$ cat src/rtl/count_wrap_monitor.sv
// -----------------------------------------------------------------------------
// count_wrap_monitor
//
// Watches the 4-bit value of an upstream ripple carry counter and checks that
// it advances by exactly +1 (mod 16) on every clock. It counts 15->0 wraps and
// raises a sticky fault when the counter jumps or stalls for too long.
//
// All outputs are registered: each one reflects the q sampled on the previous
// rising edge of clk.
//
// Parameters
//   WRAP_W     width of the saturating wrap counter
//   STALL_MAX  number of consecutive repeated samples tolerated; the next
//              repeat is a stall fault
//
// Ports
//   clk         sole clock, all state changes on posedge
//   reset       synchronous, active-high reset; dominates everything
//   q           counter value under observation
//   clear       synchronous request to drop the fault/lock and re-acquire
//   locked      high while a valid +1 sequence is being tracked
//   wrap_pulse  one-cycle pulse for every 15->0 wrap seen
//   wrap_count  number of wraps seen, saturating at all-ones
//   step_error  one-cycle pulse on entry into the fault state
//   fault       sticky fault flag
//   fault_code  00 none, 01 jump, 10 stall (11 never produced)
// -----------------------------------------------------------------------------
module count_wrap_monitor #(
  parameter int WRAP_W    = 8,
  parameter int STALL_MAX = 2
) (
  input  logic              clk,
  input  logic              reset,
  input  logic [3:0]        q,
  input  logic              clear,
  output logic              locked,
  output logic              wrap_pulse,
  output logic [WRAP_W-1:0] wrap_count,
  output logic              step_error,
  output logic              fault,
  output logic [1:0]        fault_code
);

  // The stall counter must be able to hold the value STALL_MAX itself,
  // because that is the value it is compared against.
  localparam int STALL_W = (STALL_MAX < 1) ? 1 : $clog2(STALL_MAX + 1);
  localparam logic [STALL_W-1:0] STALL_LIMIT = STALL_W'(STALL_MAX);

  typedef enum logic [1:0] {
    IDLE  = 2'd0,
    TRACK = 2'd1,
    FAULT = 2'd2
  } state_t;

  typedef enum logic [1:0] {
    FC_NONE  = 2'b00,
    FC_JUMP  = 2'b01,
    FC_STALL = 2'b10
  } fault_code_t;

  // ---------------------------------------------------------------------------
  // State and next-state signals
  // ---------------------------------------------------------------------------
  state_t              state,        state_d;
  logic [3:0]          prev_q,       prev_q_d;
  logic [STALL_W-1:0]  stall_cnt,    stall_cnt_d;
  fault_code_t         fault_code_r, fault_code_d;
  logic                locked_d;
  logic                wrap_pulse_d;
  logic                step_error_d;
  logic                fault_d;
  logic [WRAP_W-1:0]   wrap_count_d;

  // ---------------------------------------------------------------------------
  // Step classification against the previously captured sample
  // ---------------------------------------------------------------------------
  logic [3:0] q_next_expected;
  logic       step_ok;
  logic       step_same;
  logic       wrap_seen;
  logic       wrap_full;

  // The 4-bit add wraps 15 -> 0 on its own, which is exactly the mod-16 rule.
  assign q_next_expected = prev_q + 4'd1;
  assign step_ok         = (q == q_next_expected);
  assign step_same       = (q == prev_q);
  // Only meaningful together with step_ok, which then implies q == 0.
  assign wrap_seen       = (prev_q == 4'hF);
  assign wrap_full       = &wrap_count;

  // ---------------------------------------------------------------------------
  // Next-state and registered-output logic
  // ---------------------------------------------------------------------------
  always_comb begin
    // NOTE: every signal written below gets a default first, so no path
    // through the case/if tree can leave one unassigned and infer a latch.
    state_d      = state;
    prev_q_d     = prev_q;
    stall_cnt_d  = stall_cnt;
    fault_code_d = fault_code_r;
    locked_d     = locked;
    fault_d      = fault;
    wrap_count_d = wrap_count;
    wrap_pulse_d = 1'b0;
    step_error_d = 1'b0;

    unique case (state)
      IDLE: begin
        // Capture a reference sample; nothing can be checked yet. A clear
        // arriving here has nothing extra to undo.
        prev_q_d    = q;
        stall_cnt_d = '0;
        locked_d    = 1'b0;
        state_d     = TRACK;
      end

      TRACK: begin
        prev_q_d = q;
        if (clear) begin
          // Clear wins over this cycle's step check.
          state_d      = IDLE;
          stall_cnt_d  = '0;
          locked_d     = 1'b0;
          fault_d      = 1'b0;
          fault_code_d = FC_NONE;
        end else if (step_ok) begin
          stall_cnt_d = '0;
          locked_d    = 1'b1;
          if (wrap_seen) begin
            // A saturated counter still reports every wrap on the pulse.
            wrap_pulse_d = 1'b1;
            if (!wrap_full) begin
              wrap_count_d = wrap_count + WRAP_W'(1);
            end
          end
        end else if (step_same) begin
          if (stall_cnt == STALL_LIMIT) begin
            state_d      = FAULT;
            step_error_d = 1'b1;
            fault_d      = 1'b1;
            locked_d     = 1'b0;
            fault_code_d = FC_STALL;
          end else begin
            // Tolerated repeat: lock indication is left as it was.
            stall_cnt_d = stall_cnt + STALL_W'(1);
          end
        end else begin
          state_d      = FAULT;
          step_error_d = 1'b1;
          fault_d      = 1'b1;
          locked_d     = 1'b0;
          fault_code_d = FC_JUMP;
        end
      end

      FAULT: begin
        // q is ignored and prev_q / wrap_count stay frozen until cleared.
        if (clear) begin
          state_d      = IDLE;
          stall_cnt_d  = '0;
          locked_d     = 1'b0;
          fault_d      = 1'b0;
          fault_code_d = FC_NONE;
        end
      end

      default: begin
        state_d = IDLE;
      end
    endcase
  end

  // ---------------------------------------------------------------------------
  // Registers
  // ---------------------------------------------------------------------------
  always_ff @(posedge clk) begin
    // NOTE: sequential state uses non-blocking assignments so every register
    // samples the pre-edge values, independent of statement order.
    if (reset) begin
      state        <= IDLE;
      prev_q       <= '0;
      stall_cnt    <= '0;
      fault_code_r <= FC_NONE;
      locked       <= 1'b0;
      wrap_pulse   <= 1'b0;
      wrap_count   <= '0;
      step_error   <= 1'b0;
      fault        <= 1'b0;
    end else begin
      state        <= state_d;
      prev_q       <= prev_q_d;
      stall_cnt    <= stall_cnt_d;
      fault_code_r <= fault_code_d;
      locked       <= locked_d;
      wrap_pulse   <= wrap_pulse_d;
      wrap_count   <= wrap_count_d;
      step_error   <= step_error_d;
      fault        <= fault_d;
    end
  end

  assign fault_code = fault_code_r;

  // A wrap can only be flagged on a good step and step_error only on a bad
  // one, so the two pulses are mutually exclusive by construction.
  a_pulse_exclusive : assert property (@(posedge clk) disable iff (reset)
    !(wrap_pulse && step_error));

endmodule

$ cat config.mk
export PLATFORM = asap7
export DESIGN_NAME = count_wrap_monitor
export DESIGN_NICKNAME = d
export VERILOG_FILES = /design/src/rtl/count_wrap_monitor.sv
export SDC_FILE = /design/constraint.sdc
export NUM_CORES = 1
export LEC_CHECK = 0
export BUFFER_PORTS_ARGS = -buffer_cell BUFx2_ASAP7_75t_R
export CAP_MARGIN = 20
export CORE_ASPECT_RATIO = 0.8
export CORE_MARGIN = 2.5
export CORE_UTILIZATION = 50
export CORNER = WC
export DETAILED_ROUTE_END_ITERATION = 10
export PLACE_DENSITY = 0.75
export SYNTH_ARGS = -nofsm -noshare
export SYNTH_HDL_FRONTEND = slang
export SYNTH_SLANG_ARGS = --single-unit
export TNS_END_PERCENT = 20
$ cat constraint.sdc
# times in ps, capacitances in fF
create_clock -name clk -period 530 [get_ports clk]
set_input_delay 106 -clock clk [delete_from_list [all_inputs] [get_ports clk]]
set_output_delay 106 -clock clk [all_outputs]
set_load 5 [all_outputs]
* Word level (Yosys, flattened, before mapping)
Index checks and enable logic that the tools add are counted.
** Storage, ports and cells
- Flip-flop bits (word level) :: 22
- Output and inout port bits :: 14
- Bits of input ports :: 7
- Word-level logic and storage cells :: 69
** Operators by class
- Bitwise gates (word level) :: 4
- Eq/ne operators :: 12
- Multiplexer cells :: 29
- Reductions and logical operators :: 12
- Add/sub/neg operators :: 3
** Operators with widths (count)
- two-way mux 2 bit :: 12
- two-way mux 1 bit :: 12
- inequality test 4 bit (second input constant) :: 3
- one-hot mux 2 bit (3 select lines) :: 2
- adder 8 x 1 -> 8 bit (second input constant) :: 1
- equality test 4 bit :: 2
- AND reduction 4 bit :: 2
- AND reduction 8 bit :: 1
- OR reduction 4 bit :: 2
- AND reduction 3 bit :: 2
- inequality test 5 bit (second input constant) :: 1
- AND reduction 5 bit :: 1
- adder 4 x 1 -> 4 bit (second input constant) :: 1
- equality test 2 bit (second input constant) :: 2
- equality test 4 bit (second input constant) :: 1
- inverter 1 bit :: 4
- one-hot mux 2 bit (2 select lines) :: 1
- inequality test 3 bit (second input constant) :: 1
- one-hot mux 1 bit (3 select lines) :: 1
- nonzero test 3 bit :: 1
- adder 2 x 1 -> 2 bit (second input constant) :: 1
- equality test 2 x 1 -> 1 bit (second input constant) :: 1
- zero test 2 bit :: 1
- inequality test 2 bit (second input constant) :: 1
- other kinds (3) :: 3

* Logic depth before layout (Yosys ltp)
Gate-level depths: netlist of the first run.
- Depth after elaboration :: 6
- Mapped depth :: 9
- Mapped depth without buffers :: 6

* Worst setup path after synthesis of the first run
OpenSTA, ideal clock, no wires.
- Path type :: flip-flop to flip-flop
- Start point :: register prev_q[1]
- End point :: register fault_code_r[0], in the netlist fault_code[0]
- Stages on the path, launching flop included :: 7
- Arrival time :: 419.1 ps
- Clock period less this slack :: 447.2 ps
- Data required time :: 501.9 ps
- Library setup time :: 28.1 ps
- Setup slack :: 82.8 ps
- Buffers on the path :: 0
- Cells stage by stage :: DFFHQNx1 > XNOR2x2 > OR5x1 > AOI21x1 > OA21x2 > OA211x2 > AO21x2
** Between the ends
- Word-level cells in the longest chain between the ends :: 5
- Elaborated cells between the ends (all ways) :: 10
- Classes of those cells :: add/sub: 1; eq/ne: 4; mux: 4; reduce/logical: 1
** Ends and longest elaborated chain
- start: declaration :: RTL line 65 : logic [3:0] prev_q, prev_q_d;
- start signal: assignment :: RTL line 191 : prev_q <= prev_q_d;
- parallel branches: the longest is 5 deep, another holds adder 4 x 1 -> 4 bit
- end signal: assignment :: RTL line 193 : fault_code_r <= fault_code_d;
- end: declaration :: RTL line 67 : fault_code_t fault_code_r, fault_code_d;
Parallel ways; which one is timed is not known. The select of a mux whose other input is x is not followed.
A chain may end at the register's enable or synchronous reset.

* Worst setup path after layout of the first run
- Start point :: register prev_q[1]
- End point :: register fault_code_r[1], in the netlist fault_code[1]
The elaborated chain is that of the path after synthesis.

==> results.md, run 1 <==
- The arrival time of the worst setup path is 532 ps.
- The count of H-tree levels built during CTS is 1.
- The maximum clock skew at final layout is 7.507 ps.
- The tree built by TritonCTS fans out to 22 sinks.
- The area taken by multi-input logic gates is 10.05 um^2.
- Once routing completed, OpenROAD measured the worst setup slack at 56.85 ps.
- The number of buffers created by CTS is 3.
- Before CTS, the worst setup slack after placement is 43.51 ps.
- Setup total negative slack on the finished layout was measured at 0 ps.
- By area the synthesized netlist is led by DFFHQNx1 35%, OR3x1 5.7%, OA211x2 5.1%.
- The cell sitting at the root of the clock tree is a BUFx2.
- Among all flip-flop cells after synthesis, the most frequent one is DFFHQNx1.
- The final weighted congestion of routability-driven global placement is 0.4636.
- From synthesis to final layout, the design area changed by 10.13%.
- The later pin in the worst-skew pair is clocked with a latency of 73 ps.
- Based on the critical path, the design can be clocked at up to 2114 MHz.
- The largest net degree at the start of global routing is 17.
- The largest driver fanout on the critical path is 6.
- The type of destination of the critical path is a flip-flop.
- The clock passes through at most 2 buffers.
- In the routed layout, each cell is associated on average with a via count of 6.222.
- The post-route M2 wirelength is 130 um.
- The chip width is 11.79 um.
- Summed over all layers, the global routing overflow is 0.
- In the detailed route, the total length drawn on M4 is 32 um.
- After the first detailed-routing iteration, the DRC count stood at 17.
- STA classifies the critical path startpoint as a flip-flop.
- The synthesized netlist contains 31 unique library cells.
- The number of global-route vias before repair is 1,179.
- The power density over cell area is 3593 nW/um^2.
- The core outline area is 34.35 um^2.
- For this run, the number of Yosys warnings is 1.
- The overall routing resource usage is 0.03150.
- Summed over all nets, the half-perimeter wirelength after detailed placement is 253.9 um.
- The hold violation count in the final report came to 0.
- The initialized floorplan defines 19 standard-cell rows.
- Counting every net in the synthesized netlist gives 153.
- After detailed routing, the average wire length per cell comes to 1.586 um.
- In this run, placement finished with an instance count of 194.
- The run finished with clean final reports.
- The number of I/O pins is 21.
- The number of slew-limit violations in the final report is 0.
- Each instance of the synthesized netlist takes up on average 0.1262 um^2.
- The max-cap check violation count is 0.
- The routed design could run at a clock period as short as 473.1 ps.
- The share of post-route cells with drive strength above 1 is 0.3625.
- The count of buffers added on input and output ports is 20.
- For the worst setup path, the data required time is 589 ps.
- Hold repair after CTS inserted 0 buffers.
- The cell taking the most area after synthesis is DFFHQNx1.
- The antenna diode instance count is 0.
- The effective utilization at floorplan is 0.5365.
- The layout has 187 filler cells.
- The fraction of registers with async set or reset after synthesis is 0.
- The total length of routed M3 wires is 142 um.
- The top cell type's share of synthesized area is 0.3481.
- The number of nets in the finished design is 168.
- The proportion of synthesized chip area in sequential cells is 0.3481.
- In this run the remaining antenna-violating nets after routing total 0.
- Post-CTS timing repair inserted 0 buffers for setup.
- The first global-routing pass estimated 523 um of wire.
- The number of gates given a new drive strength after cts is 0.
- The path class of the tightest hold or removal check is input pin to flip-flop.
- The y dimension of the die is 10.43 um.
- In the finished design, the share of the clock period the worst path needs comes to 0.8927.
- The first TritonRoute pass finished after 4 iterations.
- In this run the static leakage power is 251.6 nW.
- The setup slack of the worst register-to-register path is 57 ps.
- TritonCTS built the clock tree.
- The floorplan step defined a die boundary enclosing 122.9 um^2.
- The worst setup path is of the flip-flop to flip-flop kind.
- Across the VDD grid, the largest voltage drop is 0.001081 V.
- The routed design has 314 um of wire.
- In this run the cell area of the synthesized design comes to 18.43 um^2.
- Setup repair after global routing left no endpoint under its margin.
- The clock slew seen by the registers of the worst setup and hold paths is 61 ps.
- Setup violations remaining at the end of the flow were counted as 0.
- The number of DRC violations after detailed routing is 0.
- At the pin with the least slew margin, the transition time is 152.3 ps.
- The detailed router placed 1,232 vias in this run.
- Synthesis produced 146 cells.
- The worst hold slack across all endpoints is 61.01 ps.
- The worst slew margin relative to its limit is 0.5239.
- Overall power consumption after layout is estimated at 0.07291 mW.
- In the final layout, flip-flops and latches occupy 6.415 um^2.
- Counting flops and latches in the post-synthesis netlist gives 22.
- For this run, the number of standard cells in the final layout without fillers is 198.
synthesized netlist by cell type (2+ instances only):
| library cell | count |
|---|---|
| OAI21x1 | 3 |
| AO21x1 | 5 |
| OR4x2 | 2 |
| XNOR2x1 | 3 |
| OA21x2 | 3 |
| DFFHQNx1 | 22 |
| AND3x1 | 4 |
| XOR2x2 | 3 |
| AO21x2 | 2 |
| OR3x1 | 12 |
| OR5x1 | 4 |
| BUFx6f | 3 |
| AND2x2 | 4 |
| BUFx2 | 6 |
| NAND2x1 | 7 |
| AO22x1 | 2 |
| XNOR2x2 | 3 |
| OR2x2 | 5 |
| AOI211x1 | 2 |
| INVx1 | 21 |
| NOR2x1 | 7 |
| OA211x2 | 8 |
| AND4x1 | 2 |
| AOI21x1 | 6 |
cell type report:
class                   instances  share of cell area
multi-input cells              92              0.4950
inverters                      22             0.04813
well taps                      38             0.05460
flip-flops and latches         22              0.3161
clock buffers                   3             0.01078
repair buffers                 20             0.07184
clock inverters                 1            0.003592
state kept, by name, indices dropped and copies added, names as in the netlist:
name,flops
step_error,1
wrap_pulse,1
prev_q,4
wrap_count,8
stall_cnt,2
fault,1
state,2
fault_code,2
locked,1
worst max-delay path, stage by stage, from the launching register on:
cell and delay, ps:
DFFHQNx1 119, XNOR2x2 66, OR5x1 99, AOI21x1 57
OA21x2 54, OA211x2 40, AO21x2 25
stage by stage:
step,cell area [um^2],utilization
6_report,20.30,0.5908
5_1_grt,20.30,0.5908
4_1_cts,20.30,0.5908
3_5_place_dp,20.00,0.5823
3_3_place_gp,20.00,0.5823
2_1_floorplan,18.43,-
worst paths after layout:
path	start	endpoint	cells past startpoint
min reg2reg	wrap_count[7]$_SDFFE_PP0P_	wrap_count[7]$_SDFFE_PP0P_	1
min	reset	fault$_SDFFE_PP0P_	2
max reg2reg	prev_q[1]$_SDFFE_PP0P_	fault_code[1]$_SDFFE_PP0P_	6
max	prev_q[1]$_SDFFE_PP0P_	fault_code[1]$_SDFFE_PP0P_	6
metal layers:
metal	global-route usage	share of wire	vias to the layer above
M5	0.006248	0.029	0
M4	0.01772	0.10	12
M7	0	0	-
M2	0.07165	0.41	636
M3	0.05811	0.45	71
M1	-	-	513
M6	0	0	0
cells by family after synthesis:
family                 count (synthesis)  synth area share
buffers and inverters                 32            0.1068
AND/OR/NAND/NOR                       51            0.2595
XOR/XNOR                               9           0.08070
AO/OA/AOI/OAI                         32            0.2049
flip-flops                            22            0.3481
power breakdown:
group	total, mW	switching, mW	internal [mW]
combinational	0.0135	0.00718	0.00613
sequential	0.0421	0.00178	0.0402
clock	0.0174	0.0121	0.00526
total	0.0729	0.0210	0.0516
cells in the final DEF (no fill, tap or decap), drive strengths merged:
cell	n
AND2	4
AND3	5
AND4	2
AO21	7
AO211	1
AO22	2
AOI21	6
AOI211	2
BUF	23
DFFHQN	22
INV	23
NAND2	7
NAND3	1
NOR2	7
OA21	3
OA211	8
OAI21	3
OR2	5
OR3	13
OR4	3
OR5	4
XNOR2	6
XOR2	3
No activity file was read; power rests on OpenSTA's default activity.
==> run 2, diff against run 1 <==
--- a/config.mk
+++ b/config.mk
@@ -7,7 +7,7 @@
 export LEC_CHECK = 0
 export BUFFER_PORTS_ARGS = -buffer_cell BUFx2_ASAP7_75t_R
 export CAP_MARGIN = 20
-export CORE_ASPECT_RATIO = 0.8
+export CORE_ASPECT_RATIO = 1.75
 export CORE_MARGIN = 2.5
 export CORE_UTILIZATION = 50
 export CORNER = WC
==> results.md, run 2 (same netlist as run 1, synthesis figures left out) <==
- The flow ran to the end, and the final reports show no timing, DRC or antenna violations.
- Summed over all nets, the switching power comes to 0.02090 mW.
- Summing over every cut layer, the via total after detailed routing is 1,215.
- TritonCTS built the clock tree.
- The remaining antenna violation count after routing is 0.
- The number of buffers and inverters on the critical path is 0.
- The relative area change from synthesis to final layout is 13.92%.
- The path class of the lowest-slack min-delay path is input pin to flip-flop.
- For this run, global-route usage on M2 was measured as 0.05616.
- The number of slew-limit violations in the final report came to 0.
- The floorplan step defined a die boundary enclosing 125.0 um^2.
- Setup violations remaining at the end of the flow were counted as 0.
- The largest registers in the layout are wrap_count (8), prev_q (4).
- Measured in cells, the most critical reg-to-reg path has a length of 6.
- Static timing analysis puts the maximum clock frequency at 2083 MHz.
- The wire-length estimate of the detail-placed layout is 268.8 um.
- Across the VDD grid, the largest voltage drop is 0.001450 V.
- In this run, post-CTS repair resized a total of 0 instances.
- The overall routing resource usage is 0.03323.
- The maximum clock skew at final layout is 7.759 ps.
- In the detailed route, the total length drawn on M4 is 27 um.
- Leaving out fill and tap cells, the most frequent cell in the layout is BUFx2.
- The clock slew seen by the registers of the worst setup and hold paths is 61 ps.
- The routed length per placed instance is 1.475 um.
- The first global-routing pass estimated 541 um of wire.
- The capture point of the worst path is fault_code[1]$_SDFFE_PP0P_.
- Counting the fill cells in the layout gives 213.
- Setup slack closes at 49.92 ps.
- Across the run, the number of max-cap violations was 0.
- The worst pin sits at a relative slew slack of 0.5148.
- In this run the deepest clock path goes through 2 buffers.
- After floorplanning, the core was divided into 29 placement rows.
- The leakage dissipation is 254.3 nW.
- The fraction of power consumed by sequential logic is 0.562.
- The worst setup path is of the flip-flop to flip-flop kind.
- The y dimension of the die is 13.03 um.
- The minimum setup slack after placement is 40.95 ps.
- The worst register-to-register path begins at prev_q[1]$_SDFFE_PP0P_.
- The power density over cell area is 3564 nW/um^2.
- In this run the post-CTS setup repair buffer count came out at 0.
- For the worst setup path, the data required time is 582 ps.
- For the pin with the worst max-slew slack, the measured transition is 155.3 ps.
- The stage delay of the slowest cell on the critical path is 118 ps.
- The type of destination of the critical path is a flip-flop.
- The kind of cell adding the most delay to the critical path is compound AO/OA/AOI/OAI gates.
- The hold violation count in the final report is 0.
- For the worst-skew pair, the clock arrives at the later sink with an insertion delay of 72 ps.
- In this run the register-to-register setup slack is 50 ps.
- The number of DRC violations after detailed routing is 0.
- The register with the most flip-flops in the layout has 8 of them.
- In this run the worst path has a maximum fanout of 6.
- The post-cts hold buffer count is 0.
- The portion of total power attributed to the clock network is 0.256.
- Buffers inserted during clock tree synthesis total 3.
- In the finished design, the share of the clock period the worst path needs comes to 0.9058.
- The routed wire length is 323 um.
- The library cells used most frequently in the layout, excluding fill and tap cells, are 24 x BUFx2, 22 x DFFHQNx1, 21 x INVx1.
- The worst hold slack across all endpoints is 62.10 ps.
- The initial utilization of the core area, before any placement, comes to 0.5189.
- In this run the number of cells on the critical path is 6.
- Cell internal power was estimated by the tool at 0.05368 mW.
- The worst setup path is launched from a flip-flop.
- The total length of routed M3 wires is 168 um.
- Measured on the finished design, the core utilization comes to 0.5911.
- The global-route M4 utilization is 0.01400.
- Clock tree synthesis found a total of 22 sinks.
- Tracing the worst setup path back leads to its startpoint at prev_q[1]$_SDFFE_PP0P_.
- For this run, global-route usage on M3 was measured as 0.07425.
- The initial detailed-routing violation count is 53.
- The congestion estimate from routability-driven global placement came to 0.4917.
- The post-route minimum period is 480.1 ps.
- In this run the critical register-to-register path is captured at fault_code[1]$_SDFFE_PP0P_.
- In the final timing run, aggregate negative setup slack is 0 ps.
- Ranked by flip-flop count, first place goes to wrap_count.
- After detailed routing, the wire length on M2 is 107 um.
- Walking the worst path, the cells encountered are XNOR2x2, OR5x1, AOI21x1, OA21x2, OA211x2, AO21x2.
- In this run the most used layer during global routing was M3.
- In this run the number of H-tree levels came out at 1.
- The quantity of I/O buffers inserted on ports is 20.
- Of the total power, the share spent switching nets is 0.2793.
- The first TritonRoute pass finished after 2 iterations.
- Of the total power, combinational logic draws 0.183.
- The number of nets in the finished design is 169.
- The root buffer cell is BUFx2.
- Setup repair after global routing left no endpoint under its margin.
- The aggregate global routing overflow is 0.
- In the final layout, the share of cells above drive strength 1 is 0.3665.
- In this run the count of I/O pins placed on the die edge is 21.
- The core outline area is 35.52 um^2.
- The number of global-route vias before repair was 1,235.
- The floorplan step set the die width to 9.589 um.
- The cell with the largest stage delay on the worst path is DFFHQNx1.
- The arrival time of the worst setup path is 533 ps.
- The antenna diode instance count is 0.
- Using the TritonRoute via totals, the vias-per-cell ratio works out to 5.548.
- Entering global routing, the biggest net connects 17 pins.
-- run 2: cell types whose count changed in the layout (fill, tap and decap cells not counted) --
cell,delta
BUFx4f,+1
INVx3,-1
BUFx2,+1
-- run 2: worst reg2reg max path, delay by kind of cell, from the launching register on --
family,cells,stage delay (ps)
AO/OA/AOI/OAI,4,175
XOR/XNOR,1,67
AND/OR/NAND/NOR,1,101
flip-flops,1,118
-- run 2: worst min-delay path by stage --
stage,start,to,slack [ps],cells after the start
after floorplan,wrap_count[7]$_SDFFE_PP0P_,wrap_count[7]$_SDFFE_PP0P_,80,1
after global placement,wrap_count[7]$_SDFFE_PP0P_,wrap_count[7]$_SDFFE_PP0P_,84,1
after detailed placement,wrap_count[7]$_SDFFE_PP0P_,wrap_count[7]$_SDFFE_PP0P_,84,1
after CTS,reset,locked$_SDFFE_PP0P_,63,2
after global routing,reset,wrap_count[7]$_SDFFE_PP0P_,61,2
final,reset,wrap_count[7]$_SDFFE_PP0P_,62,2
-- run 2: area by class of cell --
cell class              count  area, um^2  share of cell area
clock buffers               4      0.3353             0.01597
flip-flops and latches     22       6.415              0.3056
inverters                  22      0.9769             0.04653
well taps                  58       1.691             0.08056
repair buffers             21       1.531             0.07292
multi-input cells          92       10.05              0.4785
-- run 2: power groups by stage --
stage	combinational (mW)	clock [mW]	sequential (mW)
after floorplan	0.0125	0	0.0433
after global placement	0.0135	0	0.0436
after detailed placement	0.0137	0	0.0437
after CTS	0.0138	0.0193	0.0420
after global routing	0.0144	0.0204	0.0422
final	0.0137	0.0191	0.0420
-- run 2: stage by stage --
step / total power [mW] / instances / area, um^2
3_5_place_dp: 0.05738 / 215 / 20.66
2_1_floorplan: 0.05571 / 146 / 18.43
4_1_cts: 0.07511 / 219 / 21.00
3_3_place_gp: 0.05714 / 215 / 20.66
5_1_grt: 0.07699 / 219 / 21.00
6_report: 0.07484 / 219 / 21.00
-- run 2: metal layers --
layer | share of wire | vias to the layer above
M7 | 0 | -
M6 | 0 | 0
M5 | 0.059 | 0
M3 | 0.52 | 42
M1 | - | 516
M4 | 0.084 | 14
M2 | 0.33 | 643
==> run 3, diff against run 2 <==
--- a/config.mk
+++ b/config.mk
@@ -5,6 +5,7 @@
 export SDC_FILE = /design/constraint.sdc
 export NUM_CORES = 1
 export LEC_CHECK = 0
+export ABC_AREA = 1
 export BUFFER_PORTS_ARGS = -buffer_cell BUFx2_ASAP7_75t_R
 export CAP_MARGIN = 20
 export CORE_ASPECT_RATIO = 1.75
@@ -12,7 +13,7 @@
 export CORE_UTILIZATION = 50
 export CORNER = WC
 export DETAILED_ROUTE_END_ITERATION = 10
-export PLACE_DENSITY = 0.75
+export PLACE_DENSITY = 0.74
 export SYNTH_ARGS = -nofsm -noshare
 export SYNTH_HDL_FRONTEND = slang
 export SYNTH_SLANG_ARGS = --single-unit
==> results.md, run 3 <==
- The flow ran to the end, and the final reports show no timing, DRC or antenna violations.
- The fraction of registers with async set or reset after synthesis is 0.
- The capture point of the worst path is wrap_count[5]$_SDFFE_PP0P_.
- The type of the worst setup path is flip-flop to flip-flop.
- The top cell type's share of synthesized area is 0.3064.
- The synthesized netlist cell count is 174.
- The initial utilization of the core area, before any placement, comes to 0.5378.
- The cell taking the most area after synthesis is DFFHQNx1.
- The tree is rooted in a BUFx2.
- The largest single stage delay on the critical path is 118 ps.
- The number of slew-limit violations in the final report is 0.
- The tool flagged a number of max-cap violations equal to 0.
- The area fraction in compound gates after synthesis came to 0.2437.
- Of the total synthesized cell area, the portion taken by AND, OR, NAND and NOR gates is 0.2737.
- Leaving out fill and tap cells, the most frequent cell in the layout is INVx1.
- The first global-routing pass estimated 584 um of wire.
- Based on the critical path, the design can be clocked at up to 2127 MHz.
- The main combinational cell family by area after synthesis is simple AND/OR/NAND/NOR gates.
- By count the netlist is led by 29 x INVx1, 22 x DFFHQNx1, 20 x NAND2x1, 16 x AOI21x1, 16 x NOR2x1.
- After detailed routing, the average wire length per cell comes to 1.376 um.
- Counting every sink on the clock net gives 22.
- The total of warnings raised by yosys is 1.
- The flip-flop count of the largest register, all copies and words added is 8.
- Of the total synthesized cell area, the portion taken by full adders, half adders and majority gates is 0.
- Sorting the synthesized cells by area gives the leading types as DFFHQNx1 31%, AOI21x1 8.9%, NAND2x1 8.4%.
- The routed wire length is 351 um.
- The number of gates given a new drive strength after cts is 0.
- Summing internal, switching and leakage power gives 0.08327 mW.
- The routed layout has 1,337 vias.
- The remaining antenna violation count after routing is 0.
- The most common cell in the synthesized netlist is INVx1.
- Setup repair after global routing left no endpoint under its margin.
- The fraction of power spent switching nets is 0.3083.
- The final weighted congestion of routability-driven global placement is 0.4888.
- Counting flops per register, the top entry is wrap_count.
- The number of buffers created by CTS is 3.
- Compared with the post-synthesis result, the final layout area differs by 15.32%.
- The post-synthesis xor/xnor area fraction is 0.08426.
- For the final database, setup skew stands at 7.607 ps.
- Counting flops and latches in the post-synthesis netlist gives 22.
- The filler cell count in the final layout is 237.
- The clock tree from TritonCTS is done.
- The most critical setup path has its startpoint at wrap_count[0]$_SDFFE_PP0P_.
- The initial detailed-routing violation count is 11.
- The worst setup path is launched from a flip-flop.
- Entering global routing, the biggest net connects 14 pins.
- The final-report setup violation count is 0.
- The endpoint required time on the critical path is 580 ps.
- The repair_antennas step left the layout with diodes totalling 0.
- The number of nets produced by synthesis is 181.
- The number of global-route vias before repair is 1,359.
- The largest driver fanout on the critical path is 8.
- Of the cells placed in the final design, the portion with a size suffix greater than 1 is 0.3385.
- The net load switching power is 0.02567 mW.
- The depth of the worst register-to-register path is 8.
- Using the TritonRoute via totals, the vias-per-cell ratio works out to 5.243.
- The mapped netlist covers 20.94 um^2.
- Leaving out fill and tap cells, the most frequent cells in the layout are 29 x INVx1, 25 x BUFx2, 22 x DFFHQNx1.
- Across the VDD grid, the largest voltage drop is 0.001282 V.
- For the pin with the worst max-slew slack, the measured transition is 146.9 ps.
- The die covers 134.1 um^2.
- The number of nets in the finished design is 203.
- Setup total negative slack on the finished layout was measured at 0 ps.
- Traced cell by cell, the critical path runs through NOR2x2, AND2x2, NAND2x2, NOR2x1, AOI21x1, AND3x1, AOI21x1, NOR2x2.
- The predominant post-synthesis flop cell is DFFHQNx1.
- The chip width is 9.891 um.
- The proportion of synthesized chip area in sequential cells is 0.3064.
- After clock tree synthesis, the clock-pin slew on the worst setup and hold paths is 60 ps.
- The quantity of I/O buffers inserted on ports is 20.
- In this run the worst hold path is classified as input pin to flip-flop.
- Counting buffers and inverters, the worst setup path is 8 cells deep.
- The later pin in the worst-skew pair is clocked with a latency of 72 ps.
- The power density over cell area is 3449 nW/um^2.
- The portion of total power attributed to the clock network is 0.228.
- The first detailed-routing pass ran for 4 iterations.
- The startpoint identified for the worst register-to-register timing path is wrap_count[0]$_SDFFE_PP0P_.
- The smallest clock period supported by the final layout is computed as 470.2 ps.
- The number of I/O pins is 21.
- The endpoint of the worst-slack reg-to-reg timing path is wrap_count[5]$_SDFFE_PP0P_.
- The number of buffers on the longest clock path is 2.
- The cell with the largest stage delay on the worst path is DFFHQNx1.
- Setup slack on the worst reg-to-reg path comes out at 60 ps.
- Of the available clock period, the critical path in the final layout requires 0.8871.
- The detailed placer's ending HPWL is 312 um.
- The post-synthesis average cell area is 0.1203 um^2.
- At the worst endpoint, the arrival time is 520 ps.
- Post-CTS timing repair inserted 0 buffers for setup.
- The number of buffers and inverters on the critical path is 0.
- The type of destination of the critical path is a flip-flop.
- The share of total power dissipated in sequential elements is 0.511.
- The count of H-tree levels built during CTS is 1.
- The kind of cell adding the most delay to the critical path is simple AND/OR/NAND/NOR gates.
- The aggregate global routing overflow is 0.
- The y dimension of the die is 13.56 um.
- In this run, distinct cell masters in the synthesized netlist total 24.
- The worst slew margin relative to its limit is 0.5411.
- The row count is 30.
- The number of DRC violations after detailed routing is 0.
- The combinational share of power is 0.261.
- The internal power of the cells totals 0.05731 mW.
- The hold violation count in the final report is 0.
- The leakage dissipation is 284.7 nW.
- The total area inside the core boundary comes to 38.93 um^2.
- The largest registers in the layout are wrap_count (8), prev_q (4).
- The post-cts hold buffer count is 0.
- In the global route stage, overall resource usage came out at 0.03318.
[run 3: layout make-up]
type	instances	area, um^2	share of cell area
Timing Repair Buffer	22	1.604	0.06643
Clock buffer	4	0.3353	0.01389
Multi-Input combinational cell	115	12.60	0.5217
Inverter	32	1.443	0.05978
Tap cell	60	1.750	0.07246
Sequential cell	22	6.415	0.2657
[run 3: worst register-to-register path: stages, from the launching register on]
cell and delay, ps:
DFFHQNx1 118, NOR2x2 42, AND2x2 51, NAND2x2 27, NOR2x1 28, AOI21x1 30
AND3x1 93, AOI21x1 41, NOR2x2 18
[run 3: how the worst min path moves through the flow]
| stage | endpoint | slack (ps) | start | depth (start not counted) |
|---|---|---|---|---|
| 6_report | prev_q[3]$_SDFFE_PP0P_ | 69 | q[3] | 2 |
| 5_1_grt | prev_q[3]$_SDFFE_PP0P_ | 62 | q[3] | 2 |
| 2_1_floorplan | wrap_count[7]$_SDFFE_PP0P_ | 76 | wrap_count[7]$_SDFFE_PP0P_ | 1 |
| 4_1_cts | prev_q[3]$_SDFFE_PP0P_ | 67 | q[3] | 2 |
| 3_3_place_gp | wrap_count[7]$_SDFFE_PP0P_ | 79 | wrap_count[7]$_SDFFE_PP0P_ | 1 |
| 3_5_place_dp | wrap_count[7]$_SDFFE_PP0P_ | 80 | wrap_count[7]$_SDFFE_PP0P_ | 1 |
[run 3: cell families (layout without fill, tap and decap cells)]
kind of cell	Yosys count	in the layout
buf+inv	37	58
flops	22	22
simple gates	60	60
xor+xnor	11	11
compound gates	44	44
[run 3: per-stage QoR]
step / std cells / instance area [um^2] / hold slack [ps] / setup WS (ps) / utilization
2_1_floorplan: 174 / 20.94 / 76.34 / 117.5 / -
3_3_place_gp: 251 / 23.81 / 79.04 / 59.30 / 0.6116
3_5_place_dp: 251 / 23.81 / 80.38 / 51.67 / 0.6116
4_1_cts: 255 / 24.14 / 66.63 / 59.02 / 0.6202
5_1_grt: 255 / 24.14 / 61.51 / 47.31 / 0.6202
6_report: 255 / 24.14 / 68.81 / 59.83 / 0.6202
[run 3: power by group through the flow]
stage	clock network, mW	registers, mW	logic (mW)
detailed placement	0	0.0442	0.0218
floorplan	0	0.0442	0.0189
finish	0.0190	0.0426	0.0217
global route	0.0209	0.0428	0.0228
CTS	0.0195	0.0426	0.0219
global placement	0	0.0442	0.0215
[run 3: routing by layer]
metal  global-route usage  routed length [um]
M5                0.01116                  12
M3                0.07978                 197
M2                0.05554                 122
M6                      0                   0
M7                      0                   0
M4                0.01201                  19
